===== config.mk =====
export PLATFORM = asap7
export DESIGN_NAME = pc_next_unit
export DESIGN_NICKNAME = d
export VERILOG_FILES = /design/src/rtl/pc_next_unit.sv
export SDC_FILE = /design/constraint.sdc
export NUM_CORES = 1
export LEC_CHECK = 0
export BUFFER_PORTS_ARGS = -buffer_cell BUFx4_ASAP7_75t_R
export CAP_MARGIN = 20
export CELL_PAD_IN_SITES_DETAIL_PLACEMENT = 1
export CELL_PAD_IN_SITES_GLOBAL_PLACEMENT = 2
export CORE_MARGIN = 0.75
export CORE_UTILIZATION = 42
export CORNER = TC
export CTS_CLUSTER_SIZE = 25
export DETAILED_ROUTE_END_ITERATION = 7
export GPL_TIMING_DRIVEN = 0
export PLACE_DENSITY_LB_ADDON = 0.1
export SLEW_MARGIN = 20
export SYNTH_ARGS = -nofsm -noshare
export SYNTH_HDL_FRONTEND = slang
export SYNTH_SLANG_ARGS = --single-unit
export TNS_END_PERCENT = 100

===== constraint.sdc =====
# times in ps, capacitances in fF
create_clock -name clk -period 1270 [get_ports clk]
set_input_delay 317.5 -clock clk [delete_from_list [all_inputs] [get_ports clk]]
set_output_delay 317.5 -clock clk [all_outputs]
set_load 2 [all_outputs]

===== src/rtl/pc_next_unit.sv =====
// -----------------------------------------------------------------------------
// pc_next_unit
//   Program-counter unit for the MIPS fetch stage. Holds the PC register and
//   picks the next PC from the sequential, BEQ/BNE branch, J/JAL and JR
//   targets. A small return address stack (RAS) predicts JR $ra targets. A
//   valid/ready handshake with instruction fetch gates every PC advance.
//
// Ports
//   clk, rst     clock; asynchronous active-high reset
//   pc_ready     fetch accepts the current pc this cycle
//   pc_valid     pc is a valid fetch address (rises one edge after reset)
//   pc           current program counter (registered)
//   branch/bne/zero/imm_ext   conditional branch controls and word offset
//   jump/jal/jump_idx         J and JAL controls and instruction index
//   jr/jr_is_ra/jr_addr       JR controls and register-file target
//   ras_empty    RAS holds no entries
//   taken_count  saturating count of accepted non-sequential updates
// -----------------------------------------------------------------------------
module pc_next_unit #(
  parameter int              XLEN         = 32,
  parameter logic [XLEN-1:0] RESET_VECTOR = '0,
  parameter int              RAS_DEPTH    = 4,
  parameter int              CNT_W        = 16
) (
  input  logic             clk,
  input  logic             rst,
  input  logic             pc_ready,
  output logic             pc_valid,
  output logic [XLEN-1:0]  pc,
  input  logic             branch,
  input  logic             bne,
  input  logic             zero,
  input  logic [XLEN-1:0]  imm_ext,
  input  logic             jump,
  input  logic             jal,
  input  logic [25:0]      jump_idx,
  input  logic             jr,
  input  logic             jr_is_ra,
  input  logic [XLEN-1:0]  jr_addr,
  output logic             ras_empty,
  output logic [CNT_W-1:0] taken_count
);

  localparam int             PTR_W    = $clog2(RAS_DEPTH);
  localparam logic [PTR_W:0] RAS_FULL = (PTR_W+1)'(RAS_DEPTH);

  logic [XLEN-1:0]  pc_q, pc_d;
  logic             pc_valid_q, pc_valid_d;
  logic [XLEN-1:0]  ras_mem_q [RAS_DEPTH];
  // ras_ptr_q is the next write slot; the top of stack sits one below it.
  logic [PTR_W-1:0] ras_ptr_q, ras_ptr_d;
  logic [PTR_W:0]   ras_cnt_q, ras_cnt_d;
  logic [CNT_W-1:0] taken_count_q, taken_count_d;

  logic             accept;
  logic             br_taken;
  logic             redirect;
  logic             ras_push;
  logic [XLEN-1:0]  pc_plus_4;
  logic [XLEN-1:0]  br_tgt;
  logic [XLEN-1:0]  j_tgt;
  logic [XLEN-1:0]  ras_top;

  assign accept    = pc_valid_q & pc_ready;
  assign br_taken  = branch & (zero ^ bne);
  assign pc_plus_4 = pc_q + XLEN'(4);
  assign br_tgt    = pc_plus_4 + (imm_ext << 2);
  assign j_tgt     = {pc_plus_4[XLEN-1:28], jump_idx, 2'b00};
  assign ras_top   = ras_mem_q[ras_ptr_q - PTR_W'(1)];
  assign ras_empty = (ras_cnt_q == '0);

  // NOTE: every always_comb output gets a default before any branch, so no
  // path leaves a variable unassigned and no latch is inferred.
  always_comb begin
    pc_d          = pc_q;
    pc_valid_d    = 1'b1;
    ras_ptr_d     = ras_ptr_q;
    ras_cnt_d     = ras_cnt_q;
    taken_count_d = taken_count_q;
    ras_push      = 1'b0;
    redirect      = 1'b0;

    if (accept) begin
      redirect = 1'b1;
      if (jr) begin
        // jr outranks jal, so a simultaneous jal never pushes.
        if (jr_is_ra && !ras_empty) begin
          pc_d      = ras_top;
          ras_ptr_d = ras_ptr_q - PTR_W'(1);
          ras_cnt_d = ras_cnt_q - 1'b1;
        end else begin
          pc_d = jr_addr;
        end
      end else if (jump || jal) begin
        pc_d = j_tgt;
        if (jal) begin
          // A full stack overwrites its oldest slot: the pointer wraps and
          // the count pins at RAS_DEPTH.
          ras_push  = 1'b1;
          ras_ptr_d = ras_ptr_q + PTR_W'(1);
          if (ras_cnt_q != RAS_FULL) ras_cnt_d = ras_cnt_q + 1'b1;
        end
      end else if (br_taken) begin
        pc_d = br_tgt;
      end else begin
        pc_d     = pc_plus_4;
        redirect = 1'b0;
      end

      if (redirect && (taken_count_q != '1)) taken_count_d = taken_count_q + 1'b1;
    end
  end

  // NOTE: sequential state uses non-blocking assignments so every flop samples
  // the pre-edge value of its neighbours, regardless of statement order.
  always_ff @(posedge clk or posedge rst) begin
    if (rst) begin
      pc_q          <= RESET_VECTOR;
      pc_valid_q    <= 1'b0;
      ras_ptr_q     <= '0;
      ras_cnt_q     <= '0;
      taken_count_q <= '0;
    end else begin
      pc_q          <= pc_d;
      pc_valid_q    <= pc_valid_d;
      ras_ptr_q     <= ras_ptr_d;
      ras_cnt_q     <= ras_cnt_d;
      taken_count_q <= taken_count_d;
    end
  end

  // NOTE: the RAS storage is deliberately not reset; ras_cnt_q guards every
  // read, so stale entries are never observed and the array stays plain RAM.
  always_ff @(posedge clk) begin
    if (ras_push) ras_mem_q[ras_ptr_q] <= pc_plus_4;
  end

  assign pc          = pc_q;
  assign pc_valid    = pc_valid_q;
  assign taken_count = taken_count_q;

endmodule


===== asap7_excerpts/config.mk =====
# Some lines of asap7/config.mk
# A value set with ?= is a default, which the design's own settings replace.
export DONT_USE_CELLS          = *x1p*_ASAP7* *xp*_ASAP7*
export DONT_USE_CELLS          += SDF* ICG*
export MIN_ROUTING_LAYER       ?= M2
export MIN_CLK_ROUTING_LAYER   ?= M4
export MAX_ROUTING_LAYER       ?= M7

===== asap7_excerpts/tech.lef =====
# Some lines of asap7/lef/asap7_tech_1x_201209.lef
LAYER M1
  TYPE ROUTING ;
  DIRECTION VERTICAL ;
  PITCH 0.036 ;
  WIDTH 0.018 ;
END M1
LAYER M2
  TYPE ROUTING ;
  DIRECTION HORIZONTAL ;
  WIDTH 0.018 ;
  PITCH 0.045 0.036 ;
END M2
LAYER M3
  TYPE ROUTING ;
  DIRECTION VERTICAL ;
  PITCH 0.036 ;
  WIDTH 0.018 ;
END M3
LAYER M4
  TYPE ROUTING ;
  DIRECTION HORIZONTAL ;
  PITCH 0.048 ;
  WIDTH 0.024 ;
END M4
LAYER M5
  TYPE ROUTING ;
  DIRECTION VERTICAL ;
  PITCH 0.048 ;
  WIDTH 0.024 ;
END M5
LAYER M6
  TYPE ROUTING ;
  DIRECTION HORIZONTAL ;
  PITCH 0.064 ;
  WIDTH 0.032 ;
END M6
LAYER M7
  TYPE ROUTING ;
  DIRECTION VERTICAL ;
  PITCH 0.064 ;
  WIDTH 0.032 ;
  TYPE ROUTING ;
  DIRECTION VERTICAL ;
END M7
# Some lines of asap7/lef/asap7sc7p5t_28_R_1x_220121a.lef
SITE asap7sc7p5t
  CLASS CORE ;
  SIZE 0.054 BY 0.270 ;
END asap7sc7p5t

===== asap7_excerpts/setRC.tcl =====
# Some lines of asap7/setRC.tcl
# Resistance in kohm and capacitance in fF, per um of wire. Final timing uses extracted values instead.
set_layer_rc -layer M2 -resistance 4.62311E-02 -capacitance 1.84542E-01
set_layer_rc -layer M3 -resistance 3.63251E-02 -capacitance 1.53955E-01
set_layer_rc -layer M4 -resistance 2.03083E-02 -capacitance 1.89434E-01
set_layer_rc -layer M5 -resistance 1.93005E-02 -capacitance 1.71593E-01
set_layer_rc -layer M6 -resistance 1.18619E-02 -capacitance 1.76146E-01
set_layer_rc -layer M7 -resistance 1.25311E-02 -capacitance 1.47030E-01
set_wire_rc -signal -resistance 3.23151E-02 -capacitance 1.73323E-01
set_wire_rc -clock -resistance 5.13971E-02 -capacitance 1.44549E-01

===== asap7_excerpts/cells.lib =====
/* An excerpt, not the whole library; the values are those that the flow read. Cells: for some kinds
   of gate, the type with the most instances after synthesis. It also covers part of the worst setup
   path after synthesis. Some of that path's arcs have their delay table, in full. The other tables
   are samples, cut to their first index points. All files have the units and conditions of the
   first. Other cells, attributes and tables are omitted. */
/* asap7/lib/NLDM/asap7sc7p5t_AO_RVT_TT_nldm_211120.lib.gz */
library (asap7sc7p5t_AO_RVT_TT_nldm_211120) {
  delay_model : table_lookup;
  capacitive_load_unit (1,ff);
  leakage_power_unit : "1pW";
  time_unit : "1ps";
  voltage_unit : "1V";
  nom_temperature : 25;
  nom_voltage : 0.7;
  operating_conditions (PVT_0P7V_25C) {
    process : 1;
    temperature : 25;
    voltage : 0.7;
  }
  power_lut_template (power_template_7x7_x1) {
    variable_1 : input_transition_time;
    variable_2 : total_output_net_capacitance;
  }
  cell (AO21x1_ASAP7_75t_R) {
    area : 0.08748;
    leakage_power () {
      value : 121.333;
    }
    pin (Y) {
      direction : output;
      function : "(A1 * A2) + (B)";
      internal_power () {
        related_pin : "B";
        when : "(!A1 * !A2)";
        rise_power (power_template_7x7_x1) {
          index_1 ("5, 10, 20");
          index_2 ("0.72, 1.44, 2.88");
          values ( \
            "0.101072, 0.105126, 0.108445", \
            "0.096912, 0.100737, 0.104178", \
            "0.092836, 0.0960597, 0.100402" \
          );
        }
      }
    }
    pin (A1) {
      direction : input;
      capacitance : 0.556025;
      rise_capacitance : 0.556025;
      fall_capacitance : 0.547479;
    }
    pin (A2) {
      direction : input;
      capacitance : 0.57002;
      rise_capacitance : 0.57002;
      fall_capacitance : 0.56961;
    }
    pin (B) {
      direction : input;
      capacitance : 0.570737;
      rise_capacitance : 0.56451;
      fall_capacitance : 0.570737;
    }
  }
}
/* asap7/lib/NLDM/asap7sc7p5t_INVBUF_RVT_TT_nldm_220122.lib.gz */
library (asap7sc7p5t_INVBUF_RVT_TT_nldm_211120) {
  cell (INVx1_ASAP7_75t_R) {
    area : 0.04374;
    leakage_power () {
      value : 51.1588;
    }
    pin (Y) {
      direction : output;
      function : "!A";
    }
    pin (A) {
      direction : input;
      capacitance : 0.619928;
      rise_capacitance : 0.619928;
      fall_capacitance : 0.619647;
    }
  }
}
/* asap7/lib/NLDM/asap7sc7p5t_OA_RVT_TT_nldm_211120.lib.gz */
library (asap7sc7p5t_OA_RVT_TT_nldm_211120) {
  lu_table_template (delay_template_7x7_x1) {
    variable_1 : input_net_transition;
    variable_2 : total_output_net_capacitance;
  }
  cell (OA21x2_ASAP7_75t_R) {
    area : 0.10206;
    pin (Y) {
      direction : output;
      function : "(A1 * B) + (A2 * B)";
      timing () {
        related_pin : "A1";
        timing_sense : positive_unate;
        timing_type : combinational;
        cell_rise (delay_template_7x7_x1) {
          index_1 ("5, 10, 20, 40, 80, 160, 320");
          index_2 ("1.44, 2.88, 5.76, 11.52, 23.04, 46.08, 92.16");
          values ( \
            "21.0349, 24.7127, 31.0961, 42.888, 65.8592, 111.526, 202.702", \
            "22.5516, 26.2269, 32.6024, 44.4034, 67.3865, 113.053, 204.213", \
            "25.8528, 29.4723, 35.859, 47.6353, 70.6087, 116.278, 207.46", \
            "31.4207, 35.1185, 41.488, 53.3278, 76.3307, 122.024, 213.208", \
            "39.0918, 42.889, 49.3248, 61.2205, 84.3366, 130.022, 221.215", \
            "49.5126, 53.5061, 60.0619, 71.9549, 95.0135, 140.977, 232.102", \
            "62.9081, 67.4055, 74.4146, 86.3333, 109.276, 155.125, 246.276" \
          );
        }
      }
    }
    pin (A1) {
      direction : input;
      capacitance : 0.554684;
      rise_capacitance : 0.547145;
      fall_capacitance : 0.554684;
    }
    pin (A2) {
      direction : input;
      capacitance : 0.584891;
      rise_capacitance : 0.583924;
      fall_capacitance : 0.584891;
    }
    pin (B) {
      direction : input;
      capacitance : 0.572654;
      rise_capacitance : 0.572654;
      fall_capacitance : 0.565111;
    }
  }
}
/* asap7/lib/NLDM/asap7sc7p5t_SEQ_RVT_TT_nldm_220123.lib */
library (asap7sc7p5t_SEQ_RVT_TT_nldm_220123) {
  power_lut_template (passive_power_template_7x1) {
    variable_1 : input_transition_time;
  }
  cell (DFFHQNx1_ASAP7_75t_R) {
    area : 0.2916;
    leakage_power () {
      value : 229.737;
    }
    pin (QN) {
      direction : output;
      function : "IQN";
    }
    pin (CLK) {
      direction : input;
      capacitance : 0.474736;
      rise_capacitance : 0.474467;
      fall_capacitance : 0.474736;
      internal_power () {
        when : "(!D * !QN)";
        fall_power (passive_power_template_7x1) {
          index_1 ("5, 10");
          values ( \
            "0.573837, 0.570405" \
          );
        }
      }
    }
    pin (D) {
      direction : input;
      capacitance : 0.558822;
      rise_capacitance : 0.558822;
      fall_capacitance : 0.555706;
    }
    ff (IQN,IQNN) {
      clocked_on : "CLK";
      next_state : "!D";
    }
  }
}
/* asap7/lib/NLDM/asap7sc7p5t_SIMPLE_RVT_TT_nldm_211120.lib.gz */
library (asap7sc7p5t_SIMPLE_RVT_TT_nldm_211120) {
  lu_table_template (delay_template_7x7_x1) {
    variable_1 : input_net_transition;
    variable_2 : total_output_net_capacitance;
  }
  cell (AND5x1_ASAP7_75t_R) {
    area : 0.11664;
    pin (Y) {
      direction : output;
      function : "(A * B * C * D * E)";
      timing () {
        related_pin : "B";
        timing_sense : positive_unate;
        timing_type : combinational;
        cell_rise (delay_template_7x7_x1) {
          index_1 ("5, 10, 20, 40, 80, 160, 320");
          index_2 ("5.76, 11.52, 23.04, 46.08, 92.16, 184.32, 368.64");
          values ( \
            "57.1974, 80.7269, 126.403, 217.256, 398.83, 761.85, 1487.7", \
            "58.3083, 81.8358, 127.496, 218.355, 399.941, 762.878, 1488.82", \
            "60.5569, 84.0896, 129.775, 220.617, 402.206, 765.144, 1491.08", \
            "64.9931, 88.5397, 134.219, 225.105, 406.665, 769.605, 1495.54", \
            "72.3526, 96.1181, 141.83, 232.715, 414.293, 777.231, 1503.17", \
            "82.2112, 106.209, 152.246, 243.202, 424.714, 787.69, 1513.63", \
            "96.3084, 120.395, 166.499, 257.949, 439.667, 802.695, 1528.51" \
          );
        }
      }
    }
    pin (A) {
      direction : input;
      capacitance : 0.515454;
      rise_capacitance : 0.513543;
      fall_capacitance : 0.515454;
    }
    pin (B) {
      direction : input;
      capacitance : 0.467662;
      rise_capacitance : 0.467662;
      fall_capacitance : 0.45698;
    }
    pin (C) {
      direction : input;
      capacitance : 0.466734;
      rise_capacitance : 0.466734;
      fall_capacitance : 0.454886;
    }
    pin (D) {
      direction : input;
      capacitance : 0.468173;
      rise_capacitance : 0.468173;
      fall_capacitance : 0.455267;
    }
    pin (E) {
      direction : input;
      capacitance : 0.505024;
      rise_capacitance : 0.505024;
      fall_capacitance : 0.491115;
    }
  }
}

Use of the excerpt's cells after synthesis.
Instances and area: AO21x1 (count 190, area 16.621 um^2); INVx1 (count 176, area 7.698 um^2); DFFHQNx1 (count 128, area 37.325 um^2); OA21x2 (count 87, area 8.879 um^2); AND5x1 (count 4, area 0.467 um^2); types not in the excerpt (41) (count 1081, area 131.060 um^2); total (count 1666, area 202.050 um^2).

Cell delays on the worst setup path before layout. Ideal clock, no wire load.

Path type: input -> register. Arrival at the input port: 317.5 ps.

Arc by arc: INVx1 (arc A->Y, edge in and out rise->fall, input slew 0.0 ps, fanout 1, load 1.83 fF, arc delay 7.9 ps, output arrival 325.4 ps); FAx1 (arc A->CON, edge in and out fall->rise, input slew 13.4 ps, fanout 3, load 2.54 fF, arc delay 36.4 ps, output arrival 361.8 ps); FAx1 (arc CI->CON, edge in and out rise->fall, input slew 64.3 ps, fanout 3, load 2.66 fF, arc delay 43.8 ps, output arrival 405.7 ps); INVx1 (arc A->Y, edge in and out fall->rise, input slew 55.0 ps, fanout 3, load 1.68 fF, arc delay 24.9 ps, output arrival 430.6 ps); AND3x1 (arc C->Y, edge in and out rise->rise, input slew 28.8 ps, fanout 1, load 0.55 fF, arc delay 26.4 ps, output arrival 457.0 ps); OR4x1 (arc D->Y, edge in and out rise->rise, input slew 11.7 ps, fanout 1, load 0.57 fF, arc delay 16.4 ps, output arrival 473.5 ps); AND4x1 (arc D->Y, edge in and out rise->rise, input slew 9.5 ps, fanout 4, load 3.28 fF, arc delay 43.2 ps, output arrival 516.7 ps); AO211x2 (arc A1->Y, edge in and out rise->rise, input slew 36.3 ps, fanout 4, load 2.45 fF, arc delay 39.6 ps, output arrival 556.3 ps); AND5x1 (arc B->Y, edge in and out rise->rise, input slew 17.7 ps, fanout 6, load 3.71 fF, arc delay 51.7 ps, output arrival 608.0 ps); OA21x2 (arc A1->Y, edge in and out rise->rise, input slew 41.9 ps, fanout 6, load 4.28 fF, arc delay 38.6 ps, output arrival 646.6 ps); OA211x2 (arc A1->Y, edge in and out rise->rise, input slew 24.7 ps, fanout 4, load 3.26 fF, arc delay 36.9 ps, output arrival 683.5 ps); OR3x1 (arc C->Y, edge in and out rise->rise, input slew 22.2 ps, fanout 1, load 1.02 fF, arc delay 21.0 ps, output arrival 704.4 ps); AO31x2 (arc A3->Y, edge in and out rise->rise, input slew 12.8 ps, fanout 1, load 0.59 fF, arc delay 20.6 ps, output arrival 725.0 ps); AND3x1 (arc A->Y, edge in and out rise->rise, input slew 10.0 ps, fanout 1, load 0.56 fF, arc delay 22.3 ps, output arrival 747.3 ps).

Arrival: 747.3 ps. Data required time: 1249.6 ps. Path slack: 502.2 ps.

==> metrics.txt <==
number of global-route vias before repair=around 15000; dpl cell area=224 um^2; Core Footprint=479 um^2; YS warnings=1; RSZ-0062 raised after global routing=no; vias per cell=between 8 and 9; main combinational cell family by area after synthesis=compound AO/OA/AOI/OAI gates; Clock Skew=8.69 ps; Synth async-reset ratio=29.7%; max_cap viols=0; critical path capture point type=register; Clock Power Share=17.0%; CP Data Arrival Time=approximately 850 ps; syn_area_per_cell=approximately 0.12 um^2; area share of the largest cell type after synthesis=18.5%; Syn Std Cell Area=202 um^2; Leak Pwr=roughly 0.19 uW; die height=23.4 um; Area Growth Syn to Fin=14.3%; Clock Pin Slew Worst Setup and Hold Paths=14 ps; Skew-Pair Late Insertion Delay=slightly above 80 ps; GRT overflow=0; Slew HR=58.6%; pins over their slew limit=0; synth unique cells=46; Register Area=just under 60 um^2; Die Width=23.4 um; Worst Path Max Fanout=6; period utilization=62.3%; Antenna Cells=0; Synth area leader=DFFHQNx1; VDD IR max=2290 uV; site row count=81; share of cells above drive strength 1=approximately two fifths; Critical Path RT=1326 ps; H-tree depth reported by CTS=4; Setup Fix Bufs, Post-CTS=0; # port buffers=approximately 140; design area=231 um^2; routed vias=16800; Hold WC Path Type=reg -> reg; sw power=396 uW; initial detailed-routing violation count=312; Total Routing Usage GR=a little over an eighth; DRC Markers=0; Initial Util=42.1%; register area share after synthesis=28.6%; footprint of the multi-input gates=approximately 130 um^2; Synth Register Bits=182; P per Cell Area=around 4700 mW/mm^2; CTS tree=done; post-cts sizing count=0; first-pass GRT wire length=between 9000 and 10000 um; Post-layout nets=1982; Hold Buf Count CTS=0; Longest Clk Path Bufs=2; main flop type after synthesis=DFFHQNx1; Layout Cells excl Fill=2055; worst-margin pin slew=133 ps; gp weighted congestion=roughly 0.57; largest net degree at the start of global routing=23; clock root buffer master=BUFx8; top cells by area, synth=DFFHQNx1 (18%), DFFASRHQNx1 (10%), AO21x1 (8.2%); Compound-Gate Fraction of Synth Area=30.5%; kind of critical path=in -> reg; HPWL Detailed=between 4000 and 5000 um; Mapped Cells=1666; number of CTS-inserted buffers=17; final hold vios=0; fillcell total=between 3000 and 4000; simple-gate share of the synthesized area=24.2%; wirelength, routed=~6300 um; Ports=150; die area=549 um^2; DRT antenna net count=0; Pint=682 uW; Flop pwr share=31.1%; Placed Cells=about 2000; Setup crit start kind=primary input; Sw Share=36.8%; Hold Slack=between 50 and 60 ps; Pre-antenna DRT Iters=4; xor-xnor portion of the synthesized cell area=between 7 and 8%; post-synthesis adder-cell area fraction=approximately 1.2%; final setup TNS=0 ps; Fmax achieved=between 1 and 1.5 GHz; Clock Sinks=roughly 180; WL per Instance=3.08 um; Final setup viols=0; status=finished, final reports clean; Period minus WS final=791 ps; Logic pwr share=between 50% and 60%
cells by family (layout without fill, tap and decap cells):
family | Yosys count | count (layout)
xor gates and xnor gates | 91 | 91
adders and majority gates | 17 | 17
other | 1 | 55
DFF | 182 | 182
buffers and inverters | 297 | 470
and+or+nand+nor | 532 | 532
AOI/OAI and AO/OA | 546 | 546
flip-flops by register name (all words and copies together) (netlist names):
signal       cells
ras_mem_q      128
pc              32
taken_count     16
ras_cnt_q        3
ras_ptr_q        2
pc_valid         1
cells in the mapped netlist (all sizes together) (3+ instances only):
| cell type | count |
|---|---|
| NAND2 | 118 |
| AOI22 | 6 |
| MAJ | 15 |
| AND5 | 4 |
| AND4 | 14 |
| NOR3 | 8 |
| AOI21 | 15 |
| BUF | 121 |
| AND3 | 54 |
| AOI211 | 11 |
| OA21 | 87 |
| XNOR2 | 80 |
| AO211 | 3 |
| OAI22 | 6 |
| NAND3 | 9 |
| AO221 | 16 |
| AND2 | 93 |
| AO22 | 3 |
| AO32 | 9 |
| OR5 | 9 |
| AO31 | 5 |
| XOR2 | 11 |
| OA22 | 10 |
| OR3 | 80 |
| DFFHQN | 128 |
| AOI221 | 5 |
| OA211 | 123 |
| AO21 | 191 |
| DFFASRHQN | 54 |
| NOR2 | 82 |
| INV | 176 |
| OR2 | 35 |
| OAI21 | 40 |
| OA31 | 12 |
| OR4 | 26 |
area by class of cell:
cell class,instances,share of cell area (%)
Multi-Input combinational cell,1186,55.1
Sequential cell,182,25.0
Timing Repair Buffer,141,6.39
Buffer,121,3.96
Inverter,176,3.34
Clock buffer,23,2.74
Tap cell,162,2.04
Tie cell,55,1.04
Clock inverter,9,0.341
path summary, 6_finish.rpt:
check,start,to,slack [ps],depth (start not counted)
worst min-delay path,taken_count[15],taken_count[15],59,1
min in group asynchronous,rst,ras_cnt_q[2],264,2
worst min register to register,taken_count[15],taken_count[15],59,1
worst max-delay path,imm_ext[1],pc[29],479,15
max in group asynchronous,rst,pc[16],919,3
worst max register to register,pc[2],pc[29],592,16
routing by layer:
metal	global-route usage, %	wire length, um	up-vias
M4	2.79	475	110
M3	29.6	3240	888
M7	0	0	-
M5	1.51	79	2
M1	-	-	6160
M6	0	0	0
M2	31.7	2540	9617
cell usage in the layout (no fill, tap or decap), types with 10 or more instances in the layout:
master / n
INVx1: 175
BUFx2: 107
NOR2x1: 81
AND4x1: 14
AND2x2: 93
OA31x2: 12
OAI21x1: 40
NAND2x1: 118
BUFx16f: 17
OA22x2: 10
AO21x1: 190
XNOR2x2: 79
DFFHQNx1: 128
XOR2x2: 11
TIEHIx1: 55
AOI211x1: 11
OR4x1: 25
OA211x2: 123
AND3x1: 54
OR3x1: 80
AOI21x1: 15
AO221x1: 16
OA21x2: 87
OR2x2: 35
MAJx2: 15
BUFx3: 12
DFFASRHQNx1: 54
BUFx4: 139
critical path, cell delays in order:
cell	delay (ps)
BUFx4	19
INVx1	13
FAx1	49
FAx1	54
INVx1	29
AND3x1	28
OR4x1	17
AND4x1	49
AO211x2	44
AND5x1	62
OA21x2	47
OA211x2	42
OR3x1	23
AO31x2	21
AND3x1	23
stage by stage:
stage / utilization (%) / power, uW / worst slack, ps
after floorplan: - / 794 / 502
after global placement: 46.6 / 890 / 415
after detailed placement: 46.7 / 895 / 409
after CTS: 48.2 / 1080 / 488
after global routing: 48.2 / 1110 / 472
final: 48.2 / 1080 / 479
power groups by stage:
stage                     registers [uW]  clock network, uW  logic, uW
final                                335                183        560
after detailed placement             340                  0        555
after global placement               339                  0        551
after floorplan                      334                  0        460
after CTS                            335                184        558
after global routing                 339                189        583
Power figures use the tool's default switching activity.
